[src/rtl/apb_cipher_slave.sv]
// rtl/apb_cipher_slave.sv - APB register front-end for an iterative block cipher with TX/RX FIFOs
//
// Purpose:
//   Software loads KEY and CTRL, pushes 32-bit words through DIN into a TX
//   FIFO, a one-word-at-a-time round engine transforms each word, and the
//   results are popped from an RX FIFO through DOUT. DIN writes stall while
//   the TX FIFO is full and the engine is enabled. DOUT reads stall while a
//   result is still on its way.
//
// Ports:
//   clk      in   1  clock
//   rst      in   1  asynchronous active-high reset
//   psel     in   1  APB select
//   penable  in   1  APB access phase
//   pwrite   in   1  1 = write, 0 = read
//   paddr    in  32  address, only paddr[4:2] decoded
//   pwdata   in  32  write data
//   prdata   out 32  read data, combinational, 0 outside a read access
//   pready   out  1  transfer complete, combinational

module apb_cipher_slave #(
    parameter int DEPTH  = 4,
    parameter int ROUNDS = 4,
    parameter int ROT    = 3
) (
    input  logic        clk,
    input  logic        rst,
    input  logic        psel,
    input  logic        penable,
    input  logic        pwrite,
    input  logic [31:0] paddr,
    input  logic [31:0] pwdata,
    output logic [31:0] prdata,
    output logic        pready
);

    localparam int PW = (DEPTH > 1) ? $clog2(DEPTH) : 1;
    localparam int CW = $clog2(DEPTH + 1);
    localparam int RW = $clog2(ROUNDS + 1);

    localparam logic [2:0]    ADDR_CTRL  = 3'd0;
    localparam logic [2:0]    ADDR_STAT  = 3'd1;
    localparam logic [2:0]    ADDR_KEY   = 3'd2;
    localparam logic [2:0]    ADDR_DIN   = 3'd3;
    localparam logic [2:0]    ADDR_DOUT  = 3'd4;
    localparam logic [CW-1:0] FULL_CNT   = CW'(DEPTH);
    localparam logic [RW-1:0] LAST_ROUND = RW'(ROUNDS - 1);

    typedef enum logic [1:0] {
        ENG_IDLE = 2'd0,
        ENG_RUN  = 2'd1,
        ENG_DONE = 2'd2
    } eng_state_t;

    // Software-visible registers; ctrl [0] = enable, [1] = mode (1 = decrypt)
    logic [1:0]    ctrl_q, ctrl_d;
    logic [31:0]   key_q, key_d;
    logic          ovf_q, ovf_d;
    logic          udf_q, udf_d;

    // Engine state, with its own copy of key/mode taken when a word is popped
    eng_state_t    state_q, state_d;
    logic [31:0]   data_q, data_d;
    logic [RW-1:0] cnt_q, cnt_d;
    logic [31:0]   ekey_q, ekey_d;
    logic          emode_q, emode_d;

    logic [31:0]   tx_mem_q [DEPTH];
    logic [31:0]   tx_mem_d [DEPTH];
    logic [PW-1:0] tx_rd_q, tx_rd_d, tx_wr_q, tx_wr_d;
    logic [CW-1:0] tx_cnt_q, tx_cnt_d;

    logic [31:0]   rx_mem_q [DEPTH];
    logic [31:0]   rx_mem_d [DEPTH];
    logic [PW-1:0] rx_rd_q, rx_rd_d, rx_wr_q, rx_wr_d;
    logic [CW-1:0] rx_cnt_q, rx_cnt_d;

    logic [2:0]    reg_sel;
    logic          paddr_unused;
    logic          access, commit, wr_commit, rd_commit;
    logic          enable, busy, pending;
    logic          tx_full, tx_empty, rx_full, rx_empty;
    logic          apb_push, apb_pop, eng_pop, eng_push;
    logic          ctrl_wr, key_wr, fifo_clr, flag_clr, ovf_set, udf_set;
    logic [31:0]   stat;

    function automatic logic [31:0] rotl(input logic [31:0] x);
        return (x << ROT) | (x >> (32 - ROT));
    endfunction

    function automatic logic [31:0] rotr(input logic [31:0] x);
        return (x >> ROT) | (x << (32 - ROT));
    endfunction

    assign reg_sel      = paddr[4:2];
    assign paddr_unused = ^{paddr[31:5], paddr[1:0]};

    assign enable   = ctrl_q[0];
    assign tx_full  = (tx_cnt_q == FULL_CNT);
    assign tx_empty = (tx_cnt_q == '0);
    assign rx_full  = (rx_cnt_q == FULL_CNT);
    assign rx_empty = (rx_cnt_q == '0);
    assign busy     = (state_q != ENG_IDLE);
    // A result is still coming if the engine holds a word or TX has one queued
    assign pending  = busy | ~tx_empty;

    assign access    = psel & penable;
    assign commit    = access & pready;
    assign wr_commit = commit & pwrite;
    assign rd_commit = commit & ~pwrite;

    assign ctrl_wr  = wr_commit & (reg_sel == ADDR_CTRL);
    assign key_wr   = wr_commit & (reg_sel == ADDR_KEY);
    assign fifo_clr = ctrl_wr & pwdata[2];
    assign flag_clr = ctrl_wr & pwdata[3];

    // A full-FIFO DIN write can only commit while disabled (otherwise it
    // stalls), so a committed write into a full FIFO is a drop.
    assign apb_push = wr_commit & (reg_sel == ADDR_DIN) & ~tx_full;
    assign ovf_set  = wr_commit & (reg_sel == ADDR_DIN) & tx_full;
    assign apb_pop  = rd_commit & (reg_sel == ADDR_DOUT) & ~rx_empty;
    assign udf_set  = rd_commit & (reg_sel == ADDR_DOUT) & rx_empty;

    always_comb begin
        stat        = '0;
        stat[0]     = tx_full;
        stat[1]     = tx_empty;
        stat[2]     = rx_full;
        stat[3]     = rx_empty;
        stat[4]     = busy;
        stat[5]     = ovf_q;
        stat[6]     = udf_q;
        stat[11:8]  = 4'(tx_cnt_q);
        stat[19:16] = 4'(rx_cnt_q);
    end

    // APB response: wait states only for DIN into a full FIFO while enabled,
    // and for DOUT from an empty FIFO while a result is still on its way.
    always_comb begin
        pready = 1'b1;
        prdata = '0;
        if (access) begin
            if (pwrite) begin
                if ((reg_sel == ADDR_DIN) && tx_full && enable) begin
                    pready = 1'b0;
                end
            end else begin
                case (reg_sel)
                    ADDR_CTRL: prdata = {30'd0, ctrl_q};
                    ADDR_STAT: prdata = stat;
                    ADDR_KEY:  prdata = key_q;
                    ADDR_DOUT: begin
                        if (!rx_empty) begin
                            prdata = rx_mem_q[rx_rd_q];
                        end else if (pending && enable) begin
                            pready = 1'b0;
                        end
                    end
                    default: prdata = '0;
                endcase
            end
        end
    end

    always_comb begin
        ctrl_d = ctrl_wr ? pwdata[1:0] : ctrl_q;
        key_d  = key_wr ? pwdata : key_q;
        // A set in the same cycle as a clear wins
        ovf_d  = (ovf_q & ~flag_clr) | ovf_set;
        udf_d  = (udf_q & ~flag_clr) | udf_set;
    end

    // Engine: IDLE pops a word, RUN applies one round per clock, DONE waits
    // for room in RX. fifo_clr abandons the word in flight.
    always_comb begin
        state_d  = state_q;
        data_d   = data_q;
        cnt_d    = cnt_q;
        ekey_d   = ekey_q;
        emode_d  = emode_q;
        eng_pop  = 1'b0;
        eng_push = 1'b0;
        case (state_q)
            ENG_IDLE: begin
                if (enable && !tx_empty) begin
                    eng_pop = 1'b1;
                    data_d  = tx_mem_q[tx_rd_q];
                    ekey_d  = key_q;
                    emode_d = ctrl_q[1];
                    cnt_d   = '0;
                    state_d = ENG_RUN;
                end
            end
            ENG_RUN: begin
                data_d = emode_q ? (rotr(data_q) ^ ekey_q) : rotl(data_q ^ ekey_q);
                cnt_d  = cnt_q + RW'(1);
                if (cnt_q == LAST_ROUND) begin
                    state_d = ENG_DONE;
                end
            end
            ENG_DONE: begin
                if (!rx_full) begin
                    eng_push = 1'b1;
                    state_d  = ENG_IDLE;
                end
            end
            default: state_d = ENG_IDLE;
        endcase
        if (fifo_clr) begin
            state_d  = ENG_IDLE;
            eng_pop  = 1'b0;
            eng_push = 1'b0;
        end
    end

    always_comb begin
        tx_mem_d = tx_mem_q;
        tx_wr_d  = tx_wr_q;
        tx_rd_d  = tx_rd_q;
        tx_cnt_d = tx_cnt_q;
        if (fifo_clr) begin
            tx_wr_d  = '0;
            tx_rd_d  = '0;
            tx_cnt_d = '0;
        end else begin
            if (apb_push) begin
                tx_mem_d[tx_wr_q] = pwdata;
                tx_wr_d           = tx_wr_q + PW'(1);
            end
            if (eng_pop) begin
                tx_rd_d = tx_rd_q + PW'(1);
            end
            tx_cnt_d = tx_cnt_q + CW'(apb_push) - CW'(eng_pop);
        end
    end

    always_comb begin
        rx_mem_d = rx_mem_q;
        rx_wr_d  = rx_wr_q;
        rx_rd_d  = rx_rd_q;
        rx_cnt_d = rx_cnt_q;
        if (fifo_clr) begin
            rx_wr_d  = '0;
            rx_rd_d  = '0;
            rx_cnt_d = '0;
        end else begin
            if (eng_push) begin
                rx_mem_d[rx_wr_q] = data_q;
                rx_wr_d           = rx_wr_q + PW'(1);
            end
            if (apb_pop) begin
                rx_rd_d = rx_rd_q + PW'(1);
            end
            rx_cnt_d = rx_cnt_q + CW'(eng_push) - CW'(apb_pop);
        end
    end

    always_ff @(posedge clk or posedge rst) begin
        if (rst) begin
            ctrl_q   <= '0;
            key_q    <= '0;
            ovf_q    <= 1'b0;
            udf_q    <= 1'b0;
            state_q  <= ENG_IDLE;
            data_q   <= '0;
            cnt_q    <= '0;
            ekey_q   <= '0;
            emode_q  <= 1'b0;
            tx_mem_q <= '{default: '0};
            tx_rd_q  <= '0;
            tx_wr_q  <= '0;
            tx_cnt_q <= '0;
            rx_mem_q <= '{default: '0};
            rx_rd_q  <= '0;
            rx_wr_q  <= '0;
            rx_cnt_q <= '0;
        end else begin
            ctrl_q   <= ctrl_d;
            key_q    <= key_d;
            ovf_q    <= ovf_d;
            udf_q    <= udf_d;
            state_q  <= state_d;
            data_q   <= data_d;
            cnt_q    <= cnt_d;
            ekey_q   <= ekey_d;
            emode_q  <= emode_d;
            tx_mem_q <= tx_mem_d;
            tx_rd_q  <= tx_rd_d;
            tx_wr_q  <= tx_wr_d;
            tx_cnt_q <= tx_cnt_d;
            rx_mem_q <= rx_mem_d;
            rx_rd_q  <= rx_rd_d;
            rx_wr_q  <= rx_wr_d;
            rx_cnt_q <= rx_cnt_d;
        end
    end

endmodule

[config.mk]
export PLATFORM = ihp-sg13g2
export DESIGN_NAME = apb_cipher_slave
export DESIGN_NICKNAME = d
export VERILOG_FILES = /design/src/rtl/apb_cipher_slave.sv
export SDC_FILE = /design/constraint.sdc
export NUM_CORES = 1
export LEC_CHECK = 0
export BUFFER_PORTS_ARGS = -buffer_cell sg13g2_buf_2
export CORE_UTILIZATION = 60
export DETAILED_ROUTE_END_ITERATION = 16
export GPL_ROUTABILITY_DRIVEN = 0
export GPL_TIMING_DRIVEN = 0
export PLACE_DENSITY = 0.82
export SYNTH_ARGS = -nofsm -noshare
export SYNTH_HDL_FRONTEND = slang
export SYNTH_SLANG_ARGS = --single-unit
[constraint.sdc]
create_clock -name clk -period 7.68 [get_ports clk]
set_input_delay 0 -clock clk [delete_from_list [all_inputs] [get_ports clk]]
set_output_delay 0 -clock clk [all_outputs]
set_load 0.01 [all_outputs]
==> metrics.md, run 1 <==
| Metric | Value |
|---|---|
| Status | `completed` |
| Post-DP HPWL | `49320 um` |
| Worst slew margin | `79.12%` |
| Final setup margin | `5.610 ns` |
| Setup TNS | `0 ns` |
| Max-fanout violation count | `0` |
| Crit-path max cell delay | `0.38 ns` |
| Layout cell share with drive strength beyond 1 | `11.83%` |
| WL/cell | `38.96 um` |
| Sequential fraction of the synthesis area | `54.94%` |
| Area growth from synthesis to layout | `12.88%` |
| Worst Setup End Kind | `output pin` |
| RSZ-0062 raised after global routing | `false` |
| Violation count after the first detailed-route iteration | `616` |
| DRC Markers | `0` |
| Most frequent CP cell | `buf_1` |
| Post-CTS Setup Inserts | `0` |
| Die X | `271.4 um` |
| Fmax | `0.4830 GHz` |
| Final Hold Vio Count | `0` |
| Most instantiated library cell after synthesis | `dfrbpq_1` |
| Syn_area_per_cell | `24.19 um2` |
| Initial Util | `60.70%` |
| Flop pwr share | `51.4%` |
| Vias | `11830` |
| Initial antenna violation count | `0` |
| Final period util | `26.96%` |
| Overall die height | `271.4 um` |
| Congestion Overflow GR | `0` |
| Die area | `73650 um2` |
| Power per cell area | `183.2 nW/um2` |
| Placement Rows | `62` |
| Combinational Power Share | `26.4%` |
| 1st-pass router iterations | `5` |
| CP startpoint kind | `primary input` |
| Tmin final | `2.070 ns` |
| N_diodes | `0` |
| Layout Skew | `0.007793 ns` |
| Latest clock arrival within the worst-skew pair | `0.32 ns` |
| Global-route total usage across every layer | `11.36%` |
| Root buffer cell | `buf_8` |
| Final setup fails | `0` |
| Critical setup path kind | `primary input to output pin` |
| Top Ports | `102` |
| Post-DRT Antenna Nets | `0` |
| Crit-path cells | `dlygate4sd3_1 -> buf_4 -> buf_1 -> inv_1 -> nor3_1 -> buf_1 -> buf_1 -> buf_2 -> buf_1 -> a22oi_1 -> nor2_1 -> buf_2` |
| Final Hold Slack | `0.03964 ns` |
| Global-route wire length before repair | `96680 um` |
| Crit path arrival time | `2.07 ns` |
| Commonest cells in the synthesized netlist | `dfrbpq_1 (376), mux2_1 (353), nor2_1 (128)` |
| Worst hold path class | `primary input to register` |
| Vias/cell | `7.136` |
| Sw Ratio | `22.66%` |
| Core Box Area | `55230 um2` |
| CTS buffer count | `56` |
| Slowest cell on crit path | `dlygate4sd3_1` |
| Largest net degree at the start of global routing | `11` |
| Final net count | `1727` |
| Internal power | `5.361 mW` |
| Synth warn | `1` |
| Routed wire length | `64560 um` |
| Pre-CTS WS | `5.934 ns` |
| Max Slew Vio Count | `0` |
| Leak | `1412 nW` |
| Cells after synthesis | `1386` |
| Maximum vdd drop | `0.001981 V` |
| Port Buffer Count | `37` |
| Syn nets | `1455` |
| Prevailing post-synth register cell | `dfrbpq_1` |
| Crit-path max FO | `8` |
| Worst slew pin tran | `0.5234 ns` |
| Clock share of power | `22.2%` |
| Top cells by area, synth | `dfrbpq_1 (55%), mux2_1 (19%), mux4_1 (7.3%)` |
| NetSw | `1.571 mW` |
| #FFs+latches synth | `376` |
| Clock Sinks | `376` |
| Cell Area, Synth | `33530 um2` |
| Max-cap violations | `0` |
| Yosys top cell area share | `54.94%` |
| CP required | `7.68 ns` |
| Netlist cell types | `34` |
| Worst-path clk slew | `0.03 ns` |
| Yosys top cell by area | `dfrbpq_1` |
| Tap Cells | `0` |
| Vias in the first global route | `12600` |
| CTS tree | `done` |
| CTS Buffer Depth | `3` |
| H-tree depth | `3` |
## path summary, 6_finish.rpt
kind / start / endpoint / slack (ns) / cells after the start
min in group asynchronous: rst / state_q[1] / 0.35 / 4
max: paddr[3] / prdata[29] / 5.61 / 12
max in group asynchronous: rst / tx_mem_q[72] / 6.49 / 7
max reg2reg: tx_cnt_q[0] / tx_mem_q[17] / 5.89 / 10
min: pwrite / ovf_q / 0.04 / 4
min reg2reg: udf_q / udf_q / 0.29 / 2
## area by class of cell
type	instances	area (um2)
Buffer	175	2170
Clock buffer	57	2390
Fill cell	2213	17390
Inverter	12	65.32
Multi-Input combinational cell	823	12870
Sequential cell	376	18420
Timing Repair Buffer	214	1929
## through the flow
stage | utilization, % | power [mW] | cells | cell area [um2]
floorplan | - | 4.970 | 1386 | 33530
global placement | 61.31 | 5.332 | 1423 | 33860
detailed placement | 63.18 | 5.370 | 1565 | 34890
CTS | 68.51 | 6.912 | 1656 | 37840
global route | 68.52 | 7.151 | 1657 | 37850
finish | 68.52 | 6.933 | 1657 | 37850
## power groups by stage
| stage | sequential [mW] | combinational [mW] | clock (mW) |
|---|---|---|---|
| 6_report | 3.57 | 1.83 | 1.54 |
| 5_1_grt | 3.60 | 1.95 | 1.60 |
| 4_1_cts | 3.57 | 1.81 | 1.53 |
| 3_5_place_dp | 3.59 | 1.78 | 0 |
| 3_3_place_gp | 3.65 | 1.68 | 0 |
| 2_1_floorplan | 3.57 | 1.40 | 0 |
## sequential cells by signal, summed over array words and instances, names as in the netlist, 3 cells and up
signal / count
rx_mem_q: 128
rx_cnt_q: 3
tx_mem_q: 128
cnt_q: 3
key_q: 32
tx_cnt_q: 3
data_q: 32
ekey_q: 32
## cell usage in the layout, fill, tap and decap left out, types with 5 or more instances in the layout
cell type,netlist,final
nor2b_1,5,5
nor3_1,8,8
inv_1,12,12
a22oi_1,33,33
mux2_1,353,353
buf_2,60,97
and3_1,5,5
dlygate4sd3_1,0,34
nand2_1,15,15
buf_1,80,223
buf_4,7,7
a21oi_1,82,82
nor4_1,6,6
nand4_1,5,5
buf_16,13,61
nor2_1,128,128
mux4_1,64,64
dfrbpq_1,376,376
nand3b_1,5,5
nand3_1,9,9
buf_8,15,24
o21ai_1,9,9
xnor2_1,73,73
## cells by family after synthesis
family / Yosys count / synth area share, %
mux: 420 / 26.56
flops: 376 / 54.94
simple gates: 200 / 4.892
buf+inv: 187 / 6.667
compound gates: 127 / 3.655
xor+xnor: 76 / 3.290
## critical path: cells and delay by family
| kind | cells | cell delay, ns |
|---|---|---|
| buffers and inverters | 9 | 1.57 |
| and+or+nand+nor | 2 | 0.33 |
| AOI/OAI and AO/OA | 1 | 0.15 |
## layer usage
metal   global-route usage [%]  routed length (um)
Metal5                       0                  35
Metal2                   27.75               33410
Metal3                   18.21               28730
Metal4                  0.4200                2377
## timing repair
| item | CTS | global route |
|---|---|---|
| hold buffers | 34 | 0 |
| endpoints found under the hold margin | 163 | 0 |
| resized for setup | 0 | 0 |
No activity file was read; power rests on OpenSTA's default activity.
==> run 2, diff against run 1 <==
CORE_UTILIZATION = 55   (was 60)
PLACE_DENSITY = 0.79   (was 0.82)
clock period = 1.8 ns   (was 7.68 ns; I/O delays follow)
==> metrics.md, run 2 (synthesized netlist as in run 1, its figures left out) <==
| Metric | Value |
|---|---|
| Max-cap violations | `0 (unchanged)` |
| Layout cell share with drive strength beyond 1 | `12.69% (+0.86 points)` |
| Final net count | `1725 (-0.12%)` |
| Hold endpoint | `ctrl_q[1]` |
| Crit-path max cell delay | `0.25 ns (-0.13 ns)` |
| Leak | `1675 nW (+19%)` |
| Registers with the most flip-flops | `rx_mem_q x128, tx_mem_q x128` |
| Post-route cell area | `37880 um2 (about the same)` |
| Grt Metal2 use | `25.30% (-2.4 points)` |
| Power per cell area | `781.4 nW/um2 (+330%)` |
| Tap Cells | `0 (unchanged)` |
| Routed wire length | `64580 um (about the same)` |
| Most frequent cells in the layout | `dfrbpq_1 (376), mux2_1 (353), buf_1 (209)` |
| WL/cell | `39.02 um (+0.16%)` |
| Overall die height | `281.9 um (+3.9%)` |
| Fillers | `2593 (+17%)` |
| Final period util | `96.47%` |
| Critical setup path kind | `register to register` |
| Vias/cell | `7.121 (-0.21%)` |
| CTS Buffer Depth | `3 (unchanged)` |
| Reg2Reg Setup Slack | `0.06 ns (-5.83 ns)` |
| CP startpoint kind | `register` |
| Post-DRT Antenna Nets | `0 (unchanged)` |
| Slowest cell on crit path | `buf_1` |
| Latest clock arrival within the worst-skew pair | `0.33 ns (about the same)` |
| Maximum vdd drop | `0.006988 V (+250%)` |
| Crit-path cells | `buf_2 -> nor2_1 -> a21oi_2 -> and2_1 -> buf_4 -> nand3b_1 -> buf_4 -> buf_8 -> buf_1 -> mux2_1` |
| Initial Util | `56.28% (-4.4 points)` |
| Final Hold Vio Count | `0 (unchanged)` |
| FF-to-FF Start | `tx_cnt_q[0]` |
| Worst slew pin tran | `0.4273 ns (-0.09613 ns)` |
| Most frequent CP cell | `buf_4` |
| DRC Markers | `0 (unchanged)` |
| Max Slew Vio Count | `0 (unchanged)` |
| Placement Rows | `64 (+3.2%)` |
| Crit-path max FO | `8 (unchanged)` |
| Worst slew margin | `82.96% (+3.8 points)` |
| 1st-pass router iterations | `5 (unchanged)` |
| Worst-path clk slew | `0.03 ns (about the same)` |
| Violation count after the first detailed-route iteration | `756 (+23%)` |
| Commonest non-fill, non-tap cell in the layout | `dfrbpq_1` |
| Die X | `281.9 um (+3.9%)` |
| Root buffer cell | `buf_8` |
| DP Area | `34900 um2 (about the same)` |
| Final setup fails | `0 (unchanged)` |
| Reg2reg path depth | `10 (unchanged)` |
| Top Ports | `102 (unchanged)` |
| Tmin final | `1.736 ns` |
| Area growth from synthesis to layout | `12.98% (about the same)` |
| Clock Sinks | `376 (unchanged)` |
| H-tree depth | `3 (unchanged)` |
| Post-layout util | `63.59% (-4.9 points)` |
| Hold path startpoint | `psel` |
| Post-DP HPWL | `48890 um (-0.87%)` |
| Global-route wire length before repair | `97270 um (+0.61%)` |
| Die area | `79470 um2 (+7.9%)` |
| Largest net degree at the start of global routing | `9 (-2)` |
| Core Box Area | `59570 um2 (+7.9%)` |
| Global-route total usage across every layer | `10.52% (-0.84 points)` |
| Setup TNS | `0 ns (unchanged)` |
| CTS buffer count | `56 (unchanged)` |
| Placed cells | `1564 (-0.064%)` |
| Hold Path Depth | `5 (+1)` |
| Post-layout instance count excluding filler cells | `1655 (-0.12%)` |
| Final Hold Slack | `0.05213 ns (+0.01249 ns)` |
| Status | `completed` |
| Worst hold path class | `primary input to register` |
| Fmax | `0.5759 GHz` |
| Most crowded layer after global routing | `Metal2` |
| Crit path arrival time | `1.93 ns (-0.14 ns)` |
| CTS tree | `done` |
| GR Metal3 Demand/Resource | `17.06% (-1.1 points)` |
| Vias | `11790 (-0.33%)` |
| Port Buffer Count | `37 (unchanged)` |
| Congestion Overflow GR | `0 (unchanged)` |
| Layout Skew | `0.01402 ns (+0.006232 ns)` |
| Grt Metal4 use | `0.5974% (+0.18 points)` |
| Vias in the first global route | `12640 (+0.30%)` |
| Worst Setup End Kind | `register` |
| Max-fanout violation count | `0 (unchanged)` |
| RR Endpoint | `tx_mem_q[70]` |
| CP required | `1.99 ns (-5.69 ns)` |
| N_diodes | `0 (unchanged)` |
| Initial antenna violation count | `0 (unchanged)` |
-- run 2: changes by cell type in the layout (fill, tap and decap cells not counted), sizes merged --
cell / previous run / this run
buf: 412 / 410
-- run 2: timing repair --
action | CTS | global route
setup buffers | 0 | 0
pin swaps | 0 | 0
gates resized for setup | 3 | 11
endpoints found under the setup margin | 21 | 45
hold buffers | 34 | 0
endpoints found under the hold margin | 162 | 0
-- run 2: worst max-delay path: cells and delay by family, from the launching register on --
kind | cells | cell delay (ns)
simple gates | 3 | 0.37
buf+inv | 5 | 0.67
flops | 1 | 0.16
compound gates | 1 | 0.18
mux | 1 | 0.23
-- run 2: worst max-delay path by stage --
stage               cells past startpoint  slack (ns)       endpoint        start
floorplan                               5        0.58     data_q[10]   tx_rd_q[0]
global placement                        2        0.19   rx_mem_q[74]          rst
detailed placement                     11       0.001  tx_mem_q[120]     paddr[2]
CTS                                     7        0.04      prdata[7]   rx_rd_q[0]
global route                            9      -0.009     prdata[20]  rx_cnt_q[0]
finish                                 10        0.06   tx_mem_q[70]  tx_cnt_q[0]
-- run 2: where the power goes --
part,switching (mW),internal [mW],total [mW]
logic,3.60,4.24,7.84
clock network,2.34,4.22,6.56
registers,0.778,14.4,15.2
total,6.72,22.9,29.6
-- run 2: per-stage QoR --
stage / power, mW / worst slack, ns
finish: 29.60 / 0.06357
global route: 30.58 / -0.008799
CTS: 29.50 / 0.03784
detailed placement: 22.92 / 0.001166
global placement: 22.44 / 0.1868
floorplan: 20.96 / 0.5808
-- run 2: cell type report --
cell class / count / area (um2) / area share [%]
multi-input combinational: 823 / 12880 / 34.00
timing repair buffer: 212 / 1941 / 5.125
inverter: 12 / 78.02 / 0.2060
clock buffer: 57 / 2390 / 6.308
buffer: 175 / 2170 / 5.729
sequential: 376 / 18420 / 48.63
-- run 2: routing by layer --
layer	up-vias	wire length [um]
Metal3	303	29330
Metal5	-	33
Metal1	5787	-
Metal4	8	2582
Metal2	5688	32640
==> run 3, diff against run 2 <==
CORE_UTILIZATION = 65   (was 55)
PLACE_DENSITY = 0.88   (was 0.79)
clock period = 2.1 ns   (was 1.8 ns; I/O delays follow)
==> metrics.md, run 3 (synthesized netlist as in run 1, its figures left out) <==
| Metric | Value |
|---|---|
| Max Slew Vio Count | `0 (unchanged)` |
| Routed wire length | `66220 um (+2.5%)` |
| Worst-path clk slew | `0.03 ns (about the same)` |
| Flop pwr share | `51.2% (-0.2 points)` |
| CP delay by family, top | `buffers and inverters` |
| Global-route wire length before repair | `99180 um (+2.0%)` |
| Latest clock arrival within the worst-skew pair | `0.32 ns (about the same)` |
| Crit-path cells | `dlygate4sd3_1 -> buf_4 -> buf_1 -> inv_1 -> nor3_2 -> buf_1 -> buf_1 -> buf_2 -> buf_1 -> a22oi_1 -> nor2_1 -> buf_2` |
| Reg2reg path depth | `10 (unchanged)` |
| CTS Buffer Depth | `3 (unchanged)` |
| H-tree depth | `3 (unchanged)` |
| Port Buffer Count | `37 (unchanged)` |
| Hold Path Depth | `4 (-1)` |
| Worst path bufs/invs | `9 (+4)` |
| Max-cap violations | `0 (unchanged)` |
| Registers with the most flip-flops | `rx_mem_q x128, tx_mem_q x128` |
| CP required | `2.10 ns (+0.11 ns)` |
| Vias | `12120 (+2.8%)` |
| WL/cell | `39.96 um (+2.4%)` |
| Final setup fails | `0 (unchanged)` |
| Worst slew pin tran | `0.4900 ns (+0.06271 ns)` |
| Die X | `262.1 um (-7.0%)` |
| CP startpoint kind | `primary input` |
| Largest net degree at the start of global routing | `11 (+2)` |
| Power per cell area | `673.4 nW/um2 (-14%)` |
| Fmax | `0.5027 GHz` |
| Total power | `25.49 mW (-14%)` |
| Post-DRT Antenna Nets | `0 (unchanged)` |
| Post-layout util | `74.93% (+11 points)` |
| Internal power | `19.61 mW (-14%)` |
| Critical setup path kind | `primary input to output pin` |
| Violation count after the first detailed-route iteration | `713 (-5.7%)` |
| Status | `completed` |
| Core Box Area | `50530 um2 (-15%)` |
| Initial Util | `66.36% (+10 points)` |
| Crit path arrival time | `1.99 ns (+0.06 ns)` |
| RSZ-0062 raised after global routing | `false` |
| Worst hold path class | `primary input to register` |
| Final period util | `94.72%` |
| 1st-pass router iterations | `5 (unchanged)` |
| DRC Markers | `0 (unchanged)` |
| Vias/cell | `7.313 (+2.7%)` |
| Combinational Power Share | `26.6% (about the same)` |
| Congestion Overflow GR | `0 (unchanged)` |
| Worst slew margin | `80.46% (-2.5 points)` |
| Maximum vdd drop | `0.006776 V (-3.0%)` |
| Sw Ratio | `23.09% (+0.40 points)` |
| Crit-path max FO | `8 (unchanged)` |
| Layout cell share with drive strength beyond 1 | `11.95% (-0.74 points)` |
| CTS buffer count | `56 (unchanged)` |
| Crit-path max cell delay | `0.37 ns (+0.12 ns)` |
| Clock Sinks | `376 (unchanged)` |
| Leak | `1139 nW (-32%)` |
| Vias in the first global route | `12770 (+1.1%)` |
| Overall die height | `262.1 um (-7.0%)` |
| N_diodes | `0 (unchanged)` |
| Tmin final | `1.989 ns` |
| Initial antenna violation count | `0 (unchanged)` |
| Slowest cell on crit path | `dlygate4sd3_1` |
| Post-DP HPWL | `48950 um (+0.11%)` |
| Area growth from synthesis to layout | `12.92% (about the same)` |
| Root buffer cell | `buf_8` |
| Most frequent CP cell | `buf_1` |
| Commonest non-fill, non-tap cell in the layout | `dfrbpq_1` |
| Final Hold Vio Count | `0 (unchanged)` |
| Tap Cells | `0 (unchanged)` |
| Top Ports | `102 (unchanged)` |
| Layout Skew | `0.008187 ns (-0.005838 ns)` |
| CTS tree | `done` |
| Die area | `68700 um2 (-14%)` |
| NetSw | `5.887 mW (-12%)` |
| Cell depth of the worst setup path | `12 (+2)` |
| Placement Rows | `59 (-7.8%)` |
| Max-fanout violation count | `0 (unchanged)` |
| Clock share of power | `22.2% (about the same)` |
| Most frequent cells in the layout | `dfrbpq_1 (376), mux2_1 (353), buf_1 (223)` |
| Global-route total usage across every layer | `12.47% (+1.9 points)` |
| Worst Setup End Kind | `output pin` |
| Final net count | `1727 (+0.12%)` |
==> run 3: cell count changes in the layout (fill, tap and decap cells not counted), sizes merged <==
cell	delta
buf	+2
==> run 3: area by class of cell <==
| type | count | area (um2) |
|---|---|---|
| sequential | 376 | 18420 |
| multi-input combinational | 823 | 12880 |
| fill | 1749 | 12670 |
| clock buffer | 57 | 2390 |
| buffer | 175 | 2170 |
| timing repair buffer | 214 | 1929 |
| inverter | 12 | 70.76 |
==> run 3: routing by layer <==
metal	wire length, um	GRT usage (%)	share of wire [%]	vias up
Metal5	45	0	0.068	-
Metal4	3662	0.9107	5.5	4
Metal3	28920	19.27	44	420
Metal2	33590	30.99	51	5898
Metal1	-	-	-	5796
==> run 3: worst reg2reg max path: stages (launching register included) <==
cell and delay (ns):
dfrbpq_1 0.17, buf_2 0.12, nor2_1 0.19, a21oi_2 0.15, and2_1 0.11, buf_4 0.09, nand3b_1 0.07, buf_4 0.13
buf_8 0.08, buf_1 0.24, mux2_1 0.23
==> run 3: worst paths after layout <==
path | slack [ns] | end | startpoint
min | 0.02 | ovf_q | pwrite
min in group asynchronous | 0.42 | ekey_q[28] | rst
max | 0.11 | prdata[28] | paddr[3]
max in group asynchronous | 1.00 | tx_mem_q[65] | rst
max reg2reg | 0.37 | tx_mem_q[60] | tx_cnt_q[0]
min reg2reg | 0.29 | udf_q | udf_q
==> run 3: per-stage QoR <==
| stage | instances | hold slack, ns | setup WS (ns) | TNS (ns) | cell area [um2] |
|---|---|---|---|---|---|
| after CTS | 1656 | 0.006374 | 0.07935 | 0 | 37840 |
| after floorplan | 1386 | 0.04847 | 0.2653 | 0 | 33530 |
| after global routing | 1657 | 0.01178 | 0.01218 | 0 | 37860 |
| after global placement | 1423 | 0.2488 | -0.4569 | -125.22 | 33870 |
| final | 1657 | 0.01961 | 0.1108 | 0 | 37860 |
| after detailed placement | 1565 | 0.2517 | 0.4120 | 0 | 34900 |
==> run 3: power by group through the flow <==
stage          combinational, mW  clock (mW)  sequential [mW]
2_1_floorplan               5.11           0             12.9
3_3_place_gp                6.14           0             13.1
3_5_place_dp                6.56           0             13.1
4_1_cts                     6.70        5.60             13.1
5_1_grt                     7.21        5.86             13.2
6_report                    6.78        5.65             13.1
==> run 3: timing repair <==
action                     in CTS  in global routing
hold endpoints to repair      162                  0
resized for setup               0                  1
setup endpoints to repair       0                  7
setup buffers                   0                  0
hold buffers                   34                  0
